<file path="src/rtl/pipe_ctrl_pkg.sv">
// Shared definitions for the pipeline hazard controller.
//   hz_state_t : controller state encoding
//   REG_ZERO   : architectural zero register specifier (never a real hazard)
package pipe_ctrl_pkg;

    typedef enum logic [2:0] {
        HOLD  = 3'd0,
        RUN   = 3'd1,
        LU    = 3'd2,
        MWAIT = 3'd3,
        FPEND = 3'd4
    } hz_state_t;

    localparam int REG_ZERO = 0;

endpackage

</file>
<file path="src/rtl/sat_counter.sv">
// Saturating up-counter used for the optional performance counters.
// Ports:
//   clk    : clock
//   rst_n  : asynchronous active-low clear
//   inc    : increment enable for this cycle
//   count  : current count, sticks at all-ones
module sat_counter #(
    parameter int PERF_W = 16
) (
    input  logic              clk,
    input  logic              rst_n,
    input  logic              inc,
    output logic [PERF_W-1:0] count
);

    logic [PERF_W-1:0] cnt_q;
    logic [PERF_W-1:0] cnt_d;

    always_comb begin
        cnt_d = cnt_q;
        if (inc && (cnt_q != '1)) begin
            cnt_d = cnt_q + PERF_W'(1);
        end
    end

    always_ff @(posedge clk or negedge rst_n) begin
        if (!rst_n) begin
            cnt_q <= '0;
        end else begin
            cnt_q <= cnt_d;
        end
    end

    assign count = cnt_q;

endmodule

</file>
<file path="src/rtl/pipeline_hazard_ctrl.sv">
// Stall / flush / bubble sequencing for the IF-ID-EX front end. Arbitrates
// post-reset hold, instruction-memory wait states, load-use hazards and
// taken-branch flushes. Outputs are decoded combinationally from state+inputs.
// Ports:
//   clk, rst_n            : clock, async active-low reset
//   imem_ready            : instruction memory data valid for current PC
//   branch_taken          : branch resolved taken this cycle
//   idex_mem_read, idex_rt: load in ID/EX and its destination
//   ifid_rs, ifid_rt      : sources of the IF/ID instruction
//   ifid_uses_rt          : IF/ID instruction reads rt
//   stall                 : hold PC and IF/ID
//   if_flush              : squash IF/ID, fetch redirects
//   idex_bubble           : zero ID/EX control fields
//   imem_req              : fetch request enable
//   stall_cycles          : saturating stall count (PIPE_HAZARD_PERF_EN only)
//   flush_count           : saturating flush count (PIPE_HAZARD_PERF_EN only)
// Build option: define PIPE_HAZARD_PERF_EN to add the performance counters.
//
// state | meaning
// HOLD  | post-reset hold, stall until hold counter reaches 0
// RUN   | normal fetch, branch > load-use > memory wait
// LU    | single load-use stall cycle already taken, re-check ignored
// MWAIT | waiting on instruction memory
// FPEND | taken branch seen during a wait, flush when memory returns
module pipeline_hazard_ctrl
    import pipe_ctrl_pkg::*;
#(
    parameter int REG_ADDR_W = 5,
    parameter int RESET_HOLD = 2,
    parameter int PERF_W     = 16
) (
    input  logic                  clk,
    input  logic                  rst_n,
    input  logic                  imem_ready,
    input  logic                  branch_taken,
    input  logic                  idex_mem_read,
    input  logic [REG_ADDR_W-1:0] idex_rt,
    input  logic [REG_ADDR_W-1:0] ifid_rs,
    input  logic [REG_ADDR_W-1:0] ifid_rt,
    input  logic                  ifid_uses_rt,
    output logic                  stall,
    output logic                  if_flush,
    output logic                  idex_bubble,
    output logic                  imem_req
`ifdef PIPE_HAZARD_PERF_EN
    ,
    output logic [PERF_W-1:0]     stall_cycles,
    output logic [PERF_W-1:0]     flush_count
`endif
);

    localparam int HOLD_W = (RESET_HOLD > 1) ? $clog2(RESET_HOLD) : 1;
    localparam logic [HOLD_W-1:0] HOLD_INIT = HOLD_W'(RESET_HOLD - 1);

    if (RESET_HOLD < 1 || PERF_W < 1) begin : g_bad_cfg
        $error("pipeline_hazard_ctrl: RESET_HOLD and PERF_W must be >= 1");
    end

    hz_state_t         state_q, state_d;
    logic [HOLD_W-1:0] hold_cnt_q, hold_cnt_d;
    logic              lu_hit;

    assign lu_hit = idex_mem_read
                  && (idex_rt != REG_ADDR_W'(REG_ZERO))
                  && ((idex_rt == ifid_rs) || (ifid_uses_rt && (idex_rt == ifid_rt)));

    always_comb begin
        state_d     = state_q;
        hold_cnt_d  = hold_cnt_q;
        stall       = 1'b0;
        if_flush    = 1'b0;
        idex_bubble = 1'b0;
        imem_req    = 1'b1;
        case (state_q)
            HOLD: begin
                stall       = 1'b1;
                idex_bubble = 1'b1;
                imem_req    = 1'b0;
                if (hold_cnt_q == '0) begin
                    state_d = RUN;
                end else begin
                    hold_cnt_d = hold_cnt_q - HOLD_W'(1);
                end
            end
            RUN: begin
                // Branch wins over load-use: the dependent instruction is squashed.
                if (branch_taken) begin
                    if_flush    = 1'b1;
                    idex_bubble = 1'b1;
                end else if (lu_hit) begin
                    stall       = 1'b1;
                    idex_bubble = 1'b1;
                    state_d     = LU;
                end else if (!imem_ready) begin
                    stall   = 1'b1;
                    state_d = MWAIT;
                end
            end
            LU: begin
                if (branch_taken) begin
                    if_flush    = 1'b1;
                    idex_bubble = 1'b1;
                    state_d     = RUN;
                end else if (!imem_ready) begin
                    state_d = MWAIT;
                end else begin
                    state_d = RUN;
                end
            end
            MWAIT: begin
                // Stall only while memory is still not ready, so a wait of
                // n not-ready cycles costs exactly n stall cycles.
                if (!imem_ready) begin
                    stall = 1'b1;
                    if (branch_taken) begin
                        state_d = FPEND;
                    end
                end else if (branch_taken) begin
                    // Memory returns in the same cycle: nothing left to defer.
                    if_flush    = 1'b1;
                    idex_bubble = 1'b1;
                    state_d     = RUN;
                end else begin
                    state_d = RUN;
                end
            end
            FPEND: begin
                // Further branches here are absorbed into the single pending flush.
                if (!imem_ready) begin
                    stall = 1'b1;
                end else begin
                    if_flush    = 1'b1;
                    idex_bubble = 1'b1;
                    state_d     = RUN;
                end
            end
            default: begin
                stall       = 1'b1;
                idex_bubble = 1'b1;
                imem_req    = 1'b0;
                state_d     = HOLD;
            end
        endcase
    end

    always_ff @(posedge clk or negedge rst_n) begin
        if (!rst_n) begin
            state_q    <= HOLD;
            hold_cnt_q <= HOLD_INIT;
        end else begin
            state_q    <= state_d;
            hold_cnt_q <= hold_cnt_d;
        end
    end

`ifdef PIPE_HAZARD_PERF_EN
    sat_counter #(.PERF_W(PERF_W)) u_stall_cnt (
        .clk   (clk),
        .rst_n (rst_n),
        .inc   (stall && (state_q != HOLD)),
        .count (stall_cycles)
    );

    sat_counter #(.PERF_W(PERF_W)) u_flush_cnt (
        .clk   (clk),
        .rst_n (rst_n),
        .inc   (if_flush),
        .count (flush_count)
    );
`endif

endmodule

</file>
<file path="config.mk">
export PLATFORM = asap7
export DESIGN_NAME = pipeline_hazard_ctrl
export DESIGN_NICKNAME = d
export VERILOG_FILES = /design/src/rtl/pipe_ctrl_pkg.sv /design/src/rtl/sat_counter.sv /design/src/rtl/pipeline_hazard_ctrl.sv
export SDC_FILE = /design/constraint.sdc
export NUM_CORES = 1
export LEC_CHECK = 0
export BUFFER_PORTS_ARGS = -buffer_cell BUFx2_ASAP7_75t_R
export CORE_MARGIN = 2.5
export CORE_UTILIZATION = 39
export CORNER = WC
export DETAILED_ROUTE_END_ITERATION = 12
export GPL_TIMING_DRIVEN = 0
export PLACE_DENSITY = 0.69
export SLEW_MARGIN = 20
export SYNTH_ARGS = -nofsm -noshare
export SYNTH_HDL_FRONTEND = slang
export SYNTH_SLANG_ARGS = --single-unit
export TNS_END_PERCENT = 1
</file>
<file path="constraint.sdc">
# times in ps, capacitances in fF
create_clock -name clk -period 1250 [get_ports clk]
set_input_delay 125 -clock clk [delete_from_list [all_inputs] [get_ports clk]]
set_output_delay 125 -clock clk [all_outputs]
set_load 1 [all_outputs]
</file>
Yosys cells after proc, flatten, opt, wreduce, memory -nomap -nowiden

Index checks and enable logic that the tools add are counted.

Bits in registers: 4
Output and inout port bits: 4
Input port bits: 21

$add $sub $neg: 1
Mux-type cells: 23
Equality and inequality tests: 11
Reduce and logical (&&, ||, !) cells: 10

Operator list:

| operator                                       | number |
|---|---|
| two-way mux 3 bit                              | 7 |
| one-hot mux 3 bit (5 select lines)             | 1 |
| == test 5 bit                                  | 2 |
| two-way mux 1 bit                              | 10 |
| == test 3 x 2 -> 1 bit (second input constant) | 2 |
| != test 2 bit (second input constant)          | 3 |
| != test 3 bit (second input constant)          | 2 |
| one-hot mux 1 bit (3 select lines)             | 2 |
| AND reduction 5 bit                            | 1 |
| nonzero test 5 bit                             | 1 |
| two-way mux 2 bit                              | 2 |
| one-hot mux 1 bit (4 select lines)             | 1 |
| OR reduction 2 bit                             | 2 |
| OR reduction 4 bit                             | 1 |
| == test 3 x 1 -> 1 bit (second input constant) | 1 |
| == test 3 bit (second input constant)          | 1 |
| logical AND 1 bit                              | 3 |
| logical NOT 3 bit                              | 1 |
| logical OR 1 bit                               | 1 |
| subtractor 1 bit (second input constant)       | 1 |

Depth between registers and ports, before layout

Gate-level depths: netlist of run 1.

Depth in word-level cells: 7
Depth in mapped cells: 8

Worst setup path after synthesis of run 1

OpenSTA, ideal clock, no wires.

Path type: input port to output port
Start: input ifid_rs[1]
End: output stall
Buffers on the path: 0
Path slack: 769.6 ps
Arrival time: 355.4 ps
Stages on the path: 7
Data required time: 1,125.0 ps
Path through: XNOR2x2 > AND5x1 > AO21x1 > AND2x2 > OR3x1 > NAND2x1 > AOI21x1

Word-level cells in the longest chain between the ends: 6

Ends and longest elaborated chain:

| what                               | RTL line                   | text |
|---|---|---|
| start: declaration                 | pipeline_hazard_ctrl.sv:38 | `input logic [REG_ADDR_W-1:0] ifid_rs,` |
| == test 5 bit                      | pipeline_hazard_ctrl.sv:65 | `&& ((idex_rt == ifid_rs) \|\| (ifid_uses_rt && (idex_rt == ifid_rt)));` |
| logical OR 1 bit                   | pipeline_hazard_ctrl.sv:65 |  |
| logical AND 1 bit                  | pipeline_hazard_ctrl.sv:65 |  |
| two-way mux 1 bit                  | pipeline_hazard_ctrl.sv:90 | `end else if (lu_hit) begin` |
| two-way mux 1 bit                  | pipeline_hazard_ctrl.sv:87 | `if (branch_taken) begin` |
| one-hot mux 1 bit (3 select lines) | pipeline_hazard_ctrl.sv:74 | `case (state_q)` |
| end: declaration                   | pipeline_hazard_ctrl.sv:41 | `output logic stall,` |

No other way between the ends.

Worst setup path after layout of run 1

Start: input idex_rt[1]
End: output stall

Word-level cells in the longest chain between the ends: 7
Elaborated cells on any way between the ends: 10
Those cells by class: eq/ne: 2; mux: 3; reduce/logical: 5

Ends and longest elaborated chain:

| what                                   | RTL line                   | text |
|---|---|---|
| start: declaration                     | pipeline_hazard_ctrl.sv:37 | `input logic [REG_ADDR_W-1:0] idex_rt,` |
| == test 5 bit                          | pipeline_hazard_ctrl.sv:65 |  |
| logical AND 1 bit                      | pipeline_hazard_ctrl.sv:65 |  |
| logical OR 1 bit                       | pipeline_hazard_ctrl.sv:65 |  |
| logical AND 1 bit (*)                  | pipeline_hazard_ctrl.sv:65 |  |
| two-way mux 1 bit (*)                  | pipeline_hazard_ctrl.sv:90 |  |
| two-way mux 1 bit (*)                  | pipeline_hazard_ctrl.sv:87 |  |
| one-hot mux 1 bit (3 select lines) (*) | pipeline_hazard_ctrl.sv:74 |  |

Every way passes the cells marked *; elsewhere a longest branch is shown, timed or not.

==> metrics.yaml, run 1 <==
outcome: "finished, final reports clean"
r2r-start: "state_q[1]$_DFFE_PN0P_"
syn2layout_area_growth_pct: 38.8
cts_buffer_depth: 2
grt_util_m2: 0.0430
min_period_ps: 551
post-place-ws_ps: 697
fmax_ghz: 1.81
clock_skew_ps: 1.94
remaining_drc_errors: 0
ys_seq_area_frac: 0.198
crit_required_ps: 1125
clock_sinks: 4
top_level_ports: 25
post-dp-hpwl_um: 166
final_common_cell: "BUFx2"
tns_ps: 0
crit_fanout: 3
grt_overflow: 0
finalSetupViolCount: 0
synth.distinct_cells: 23
grt_use_m4: 0.0247
vias_per_cell: 5.48
post-cts-setup-buffers: 0
cts.clk_slew.worst_paths_ps: 13
critPathKind: "in -> out"
period_share: 0.441
vias: 657
synth.top_cell.area_share: 0.198
slew_violations: 0
cts_htree_levels: 1
drive_gt1_frac: 0.533
dieArea_sq_um: 89.0
ctsResizeCount: 0
mostFrequentLayoutCells: "27 x BUFx2, 6 x AO21x1, 6 x XNOR2x2, 5 x AOI21x1"
grt_pass1_vias: 618
ant_nets: 0
place_congestion: 0.465
firstDrtPassIters: 2
relSlewSlack: 0.681
drt_iter0_drc: 4
fp.dieW_um: 9.43
cts_tree: "done"
start_util: 0.433
wl_per_cell_um: 1.53
tightest_slew_ps: 102
cp-start-kind: "input pin"
stdcell_count: 120
root_buffer: "BUFx2"
grt_use_m3: 0.0382
placed_cells: 117
layout_setup_ws_ps: 699
yosysWarnings: 1
antenna_cells: 0
hold_viol_final: 0
finalNetCount: 113
fill_cells: 105
p_per_area_nw_per_um2: 2330
cp_data_arrival_time_ps: 426
die_h_um: 9.43
syn-cell-area_sq_um: 7.67
cts_made_buffers: 3
ir_drop_mv: 0.840
io_buffers: 24
core_area_sq_um: 17.7
worstSkewPairLatency_ps: 49
ys_ff_latch: 4
syn_inst: 60
leakage_nw: 109
postCtsHoldBufs: 0
syn_avg_cell_area_sq_um: 0.128
cp-startpoint: "idex_rt[1]"
grt_pass1_wl_um: 274
rows: 15
wl_um: 183
cp-end-kind: "primary output"
synth.area.top_cells: "DFFASRHQNx1 20%, XNOR2x2 13%, XNOR2x1 9.1%"
synth_top_cell_by_area: "DFFASRHQNx1"
gr-usage-all-layers: 0.0241
hp-class: "in -> async"
grt_setup_unrepaired: "false"
grt_max_degree: 11
drv_cap: 0
gr-max-usage-layer: "M2"
==> worst max-delay path, stage by stage <==
cell	delay, ps
BUFx2	27
XNOR2x2	55
AND5x1	31
AO21x1	36
AND2x2	36
OR3x1	48
NAND2x1	23
AOI21x1	15
BUFx2	31
==> sequential cells by signal, summed over array words and instances, names as in the netlist <==
name,flops
state_q,3
hold_cnt_q,1
==> cells in the mapped netlist, drive strengths merged <==
cell        n
OR4         2
AND5        1
OA21        3
OR2         2
AND4        3
AOI21       5
XNOR2      10
AO221       1
OA211       2
OR3         1
AND2        4
AOI221      1
DFFASRHQN   4
NAND2       4
AND3        3
TIEHI       1
AO21        6
AO22        1
BUF         1
INV         5
==> metrics by stage <==
step                cell area, sq um   util  hold WS (ps)  total power (W)
finish                          10.6  0.601          64.9        0.0000248
global route                    10.6  0.601          64.5        0.0000261
CTS                             10.6  0.601          64.8        0.0000250
detailed placement              10.4  0.588          85.0        0.0000221
global placement                10.4  0.588          84.4        0.0000220
floorplan                       7.80      -          81.5        0.0000177
==> kinds of logic (layout without fill, tap and decap cells) <==
kind of cell | after synthesis | after routing | synth area share
other | 1 | 4 | 0.00570
AOI/OAI and AO/OA | 19 | 19 | 0.279
buffers and inverters | 6 | 33 | 0.0513
xor gates and xnor gates | 10 | 10 | 0.217
DFF | 4 | 4 | 0.198
and+or+nand+nor | 20 | 20 | 0.249
==> power by group <==
group	switching (W)	leakage, nW	internal [W]
logic	0.00000737	97.0	0.00000935
registers	0.00000140	8.97	0.00000367
clock network	0.00000103	2.83	0.00000187
total	0.00000979	109	0.0000149
==> worst paths after layout <==
check / endpoint / slack (ps) / cells after the start
max in group asynchronous: hold_cnt_q$_DFFE_PN1P_ / 1151 / 1
hold reg to reg: hold_cnt_q$_DFFE_PN1P_ / 85 / 1
hold / removal: hold_cnt_q$_DFFE_PN1P_ / 65 / 1
setup reg to reg: state_q[0]$_DFFE_PN0P_ / 814 / 7
setup / recovery: stall / 699 / 9
min in group clk: hold_cnt_q$_DFFE_PN1P_ / 85 / 1
==> area by class of cell <==
class / instances / area (sq um) / area share
tie: 4 / 0.175 / 0.0164
clock buffer: 3 / 0.219 / 0.0205
timing repair buffer: 24 / 1.75 / 0.164
sequential: 4 / 1.52 / 0.142
inverter: 5 / 0.248 / 0.0233
buffer: 1 / 0.146 / 0.0137
tap: 30 / 0.875 / 0.0822
multi-input combinational: 49 / 5.72 / 0.537
==> routing by layer <==
layer,up-vias,wire (um)
M3,36,76
M6,0,0
M4,14,29
M7,-,0
M2,340,61
M1,267,-
M5,0,15
(Power assumes the default switching activity.)
==> run 2, diff against run 1 <==
==> constraint.sdc (replaced) <==
# times in ps, capacitances in fF
create_clock -name clk -period 550 [get_ports clk]
set_input_delay 55 -clock clk [delete_from_list [all_inputs] [get_ports clk]]
set_output_delay 55 -clock clk [all_outputs]
set_load 1 [all_outputs]
==> run 2 against run 1 <==
  * Clock power is 130% higher
  * Sequential share of layout area is 0.097 points lower
  * Wire length is 0.55% higher
  * Setup slack worse by 600 ps
  * Critical path type is now reg -> out
  * Die area stayed put
  * Largest power group unchanged
  * Flip-flop and latch count stayed put
  * Highest routed layer unchanged
  * Via count is 0.61% higher
==> metrics.yaml, run 2 (synthesized netlist as in run 1, its figures left out) <==
outcome: "finished, final reports clean"  # unchanged
remaining_drc_errors: 0  # unchanged
leakage_nw: 110  # was 109 nW
top_regs: "state_q (3), hold_cnt_q (1)"  # unchanged
final_common_cell: "BUFx2"  # unchanged
wl_per_cell_um: 1.52  # was 1.53 um
core_area_sq_um: 17.7  # unchanged
grt_pass1_wl_um: 278  # was 274 um
ant_nets: 0  # unchanged
cts_made_buffers: 3  # unchanged
reg2reg_slack_ps: 114  # was 814 ps
rows: 15  # unchanged
critPathKind: "reg -> out"  # was in -> out
grt_setup_unrepaired: "false"  # unchanged
antenna_cells: 0  # unchanged
largest_reg_flops: 3  # unchanged
cts_buffer_depth: 2  # unchanged
root_buffer: "BUFx2"  # unchanged
vias: 661  # was 657
rr_endpoint: "state_q[0]$_DFFE_PN0P_"  # unchanged
crit_required_ps: 495  # was 1125 ps
hold_viol_final: 0  # unchanged
cts.clk_slew.worst_paths_ps: 14  # was 13 ps
stdcell_count: 121  # was 120
cts_tree: "done"  # unchanged
start_util: 0.433  # unchanged
p_per_area_nw_per_um2: 5260  # was 2330 nW/um^2
finalNetCount: 114  # was 113
post-dp-hpwl_um: 166  # unchanged
cp-start-kind: "flip-flop"  # was input pin
fill_cells: 107  # was 105
wl_um: 184  # was 183 um
clock_sinks: 4  # unchanged
grt_overflow: 0  # unchanged
relSlewSlack: 0.681  # unchanged
min_period_ps: 448
cts_htree_levels: 1  # unchanged
mostFrequentLayoutCells: "28 x BUFx2, 6 x AO21x1, 6 x XNOR2x2, 5 x AOI21x1"  # was 27 x BUFx2, 6 x AO21x1, 6 x XNOR2x2, 5 x AOI21x1
multi_input_area_sq_um: 5.72  # unchanged
syn2layout_area_growth_pct: 39.7  # was 38.8%
hp-class: "in -> async"  # unchanged
path_cells: "INVx2 -> AND3x1 -> OA21x2 -> AO21x1 -> AO221x1 -> BUFx2"  # was BUFx2 -> XNOR2x2 -> AND5x1 -> AO21x1 -> AND2x2 -> OR3x1 -> NAND2x1 -> AOI21x1 -> BUFx2
reg2regPathDepth: 7  # unchanged
grt_max_degree: 11  # unchanged
grt_pass1_vias: 625  # was 618
ir_drop_mv: 1.91  # was 0.840 mV
period_share: 0.815
vias_per_cell: 5.46  # was 5.48
placed_cells: 117  # unchanged
dieArea_sq_um: 89.0  # unchanged
r2r-start: "state_q[1]$_DFFE_PN0P_"  # unchanged
drt_iter0_drc: 4  # unchanged
place_congestion: 0.465  # unchanged
crit_fanout: 7  # was 3
hold_slack_ps: 17.7  # was 64.9 ps
max_stage_delay_ps: 119  # was 55 ps
fmax_ghz: 2.23
top_level_ports: 25  # unchanged
tns_ps: 0  # unchanged
worstSkewPairLatency_ps: 49  # about the same
gr-usage-all-layers: 0.0244  # was 0.0241
clock_skew_ps: 1.95  # was 1.94 ps
cp-end-kind: "primary output"  # unchanged
slew_violations: 0  # unchanged
fp.dieW_um: 9.43  # unchanged
regMostFlops: "state_q"  # unchanged
io_buffers: 24  # unchanged
cp_data_arrival_time_ps: 393  # was 426 ps
drv_cap: 0  # unchanged
firstDrtPassIters: 2  # unchanged
cpMaxStageDelayCell: "DFFASRHQNx1"  # was XNOR2x2
die_h_um: 9.43  # unchanged
finalSetupViolCount: 0  # unchanged
seq_area_sq_um: 1.52  # unchanged
tightest_slew_ps: 102  # about the same
drive_gt1_frac: 0.538  # was 0.533
==> run 2: per-stage QoR <==
| step | utilization | power [W] | setup slack, ps | instance area, sq um |
|---|---|---|---|---|
| 2_1_floorplan | - | 0.0000401 | 141 | 7.80 |
| 3_3_place_gp | 0.588 | 0.0000499 | 112 | 10.4 |
| 3_5_place_dp | 0.588 | 0.0000501 | 113 | 10.4 |
| 4_1_cts | 0.605 | 0.0000569 | 101 | 10.7 |
| 5_1_grt | 0.605 | 0.0000592 | 88.7 | 10.7 |
| 6_report | 0.605 | 0.0000563 | 102 | 10.7 |
==> run 2: worst max path at each step <==
stage,startpoint,endpoint,slack (ps),cells after the start
after detailed placement,state_q[1]$_DFFE_PN0P_,state_q[0]$_DFFE_PN0P_,113,7
after global routing,state_q[0]$_DFFE_PN0P_,idex_bubble,89,6
after floorplan,state_q[1]$_DFFE_PN0P_,state_q[0]$_DFFE_PN0P_,141,7
after global placement,state_q[1]$_DFFE_PN0P_,state_q[0]$_DFFE_PN0P_,112,7
after CTS,state_q[0]$_DFFE_PN0P_,idex_bubble,101,6
final,state_q[0]$_DFFE_PN0P_,idex_bubble,102,6
==> run 2: layout make-up <==
class / instances / area share
Timing Repair Buffer: 25 / 0.170
Tie cell: 4 / 0.0163
Sequential cell: 4 / 0.141
Inverter: 5 / 0.0231
Clock buffer: 3 / 0.0204
Multi-Input combinational cell: 49 / 0.533
Tap cell: 30 / 0.0816
Buffer: 1 / 0.0136
==> run 2: worst max-delay path: cells and delay by family (launching register included) <==
family / cells / cell delay, ps
buffers and inverters: 2 / 70
AND/OR/NAND/NOR: 1 / 32
AO/OA/AOI/OAI: 3 / 122
flip-flops: 1 / 119
==> run 2: report_power, final <==
part	internal (W)	total (W)	switching (W)	leakage (nW)
sequential	0.00000835	0.0000115	0.00000318	8.97
combinational	0.0000213	0.0000382	0.0000168	97.9
clock	0.00000426	0.00000660	0.00000234	2.83
==> run 2: metal layers <==
layer / up-vias / wire length (um) / global-route usage
M2: 342 / 59 / 0.0418
M6: 0 / 0 / 0
M3: 36 / 77 / 0.0389
M5: 0 / 15 / 0.0152
M1: 269 / - / -
M7: - / 0 / 0
M4: 14 / 32 / 0.0265
==> run 2: repair_timing <==
| action | in CTS | in global routing |
|---|---|---|
| endpoints found under the hold margin | 4 | 0 |
| setup buffers | 0 | 0 |
| resized for setup | 0 | 0 |
| hold buffers | 1 | 0 |
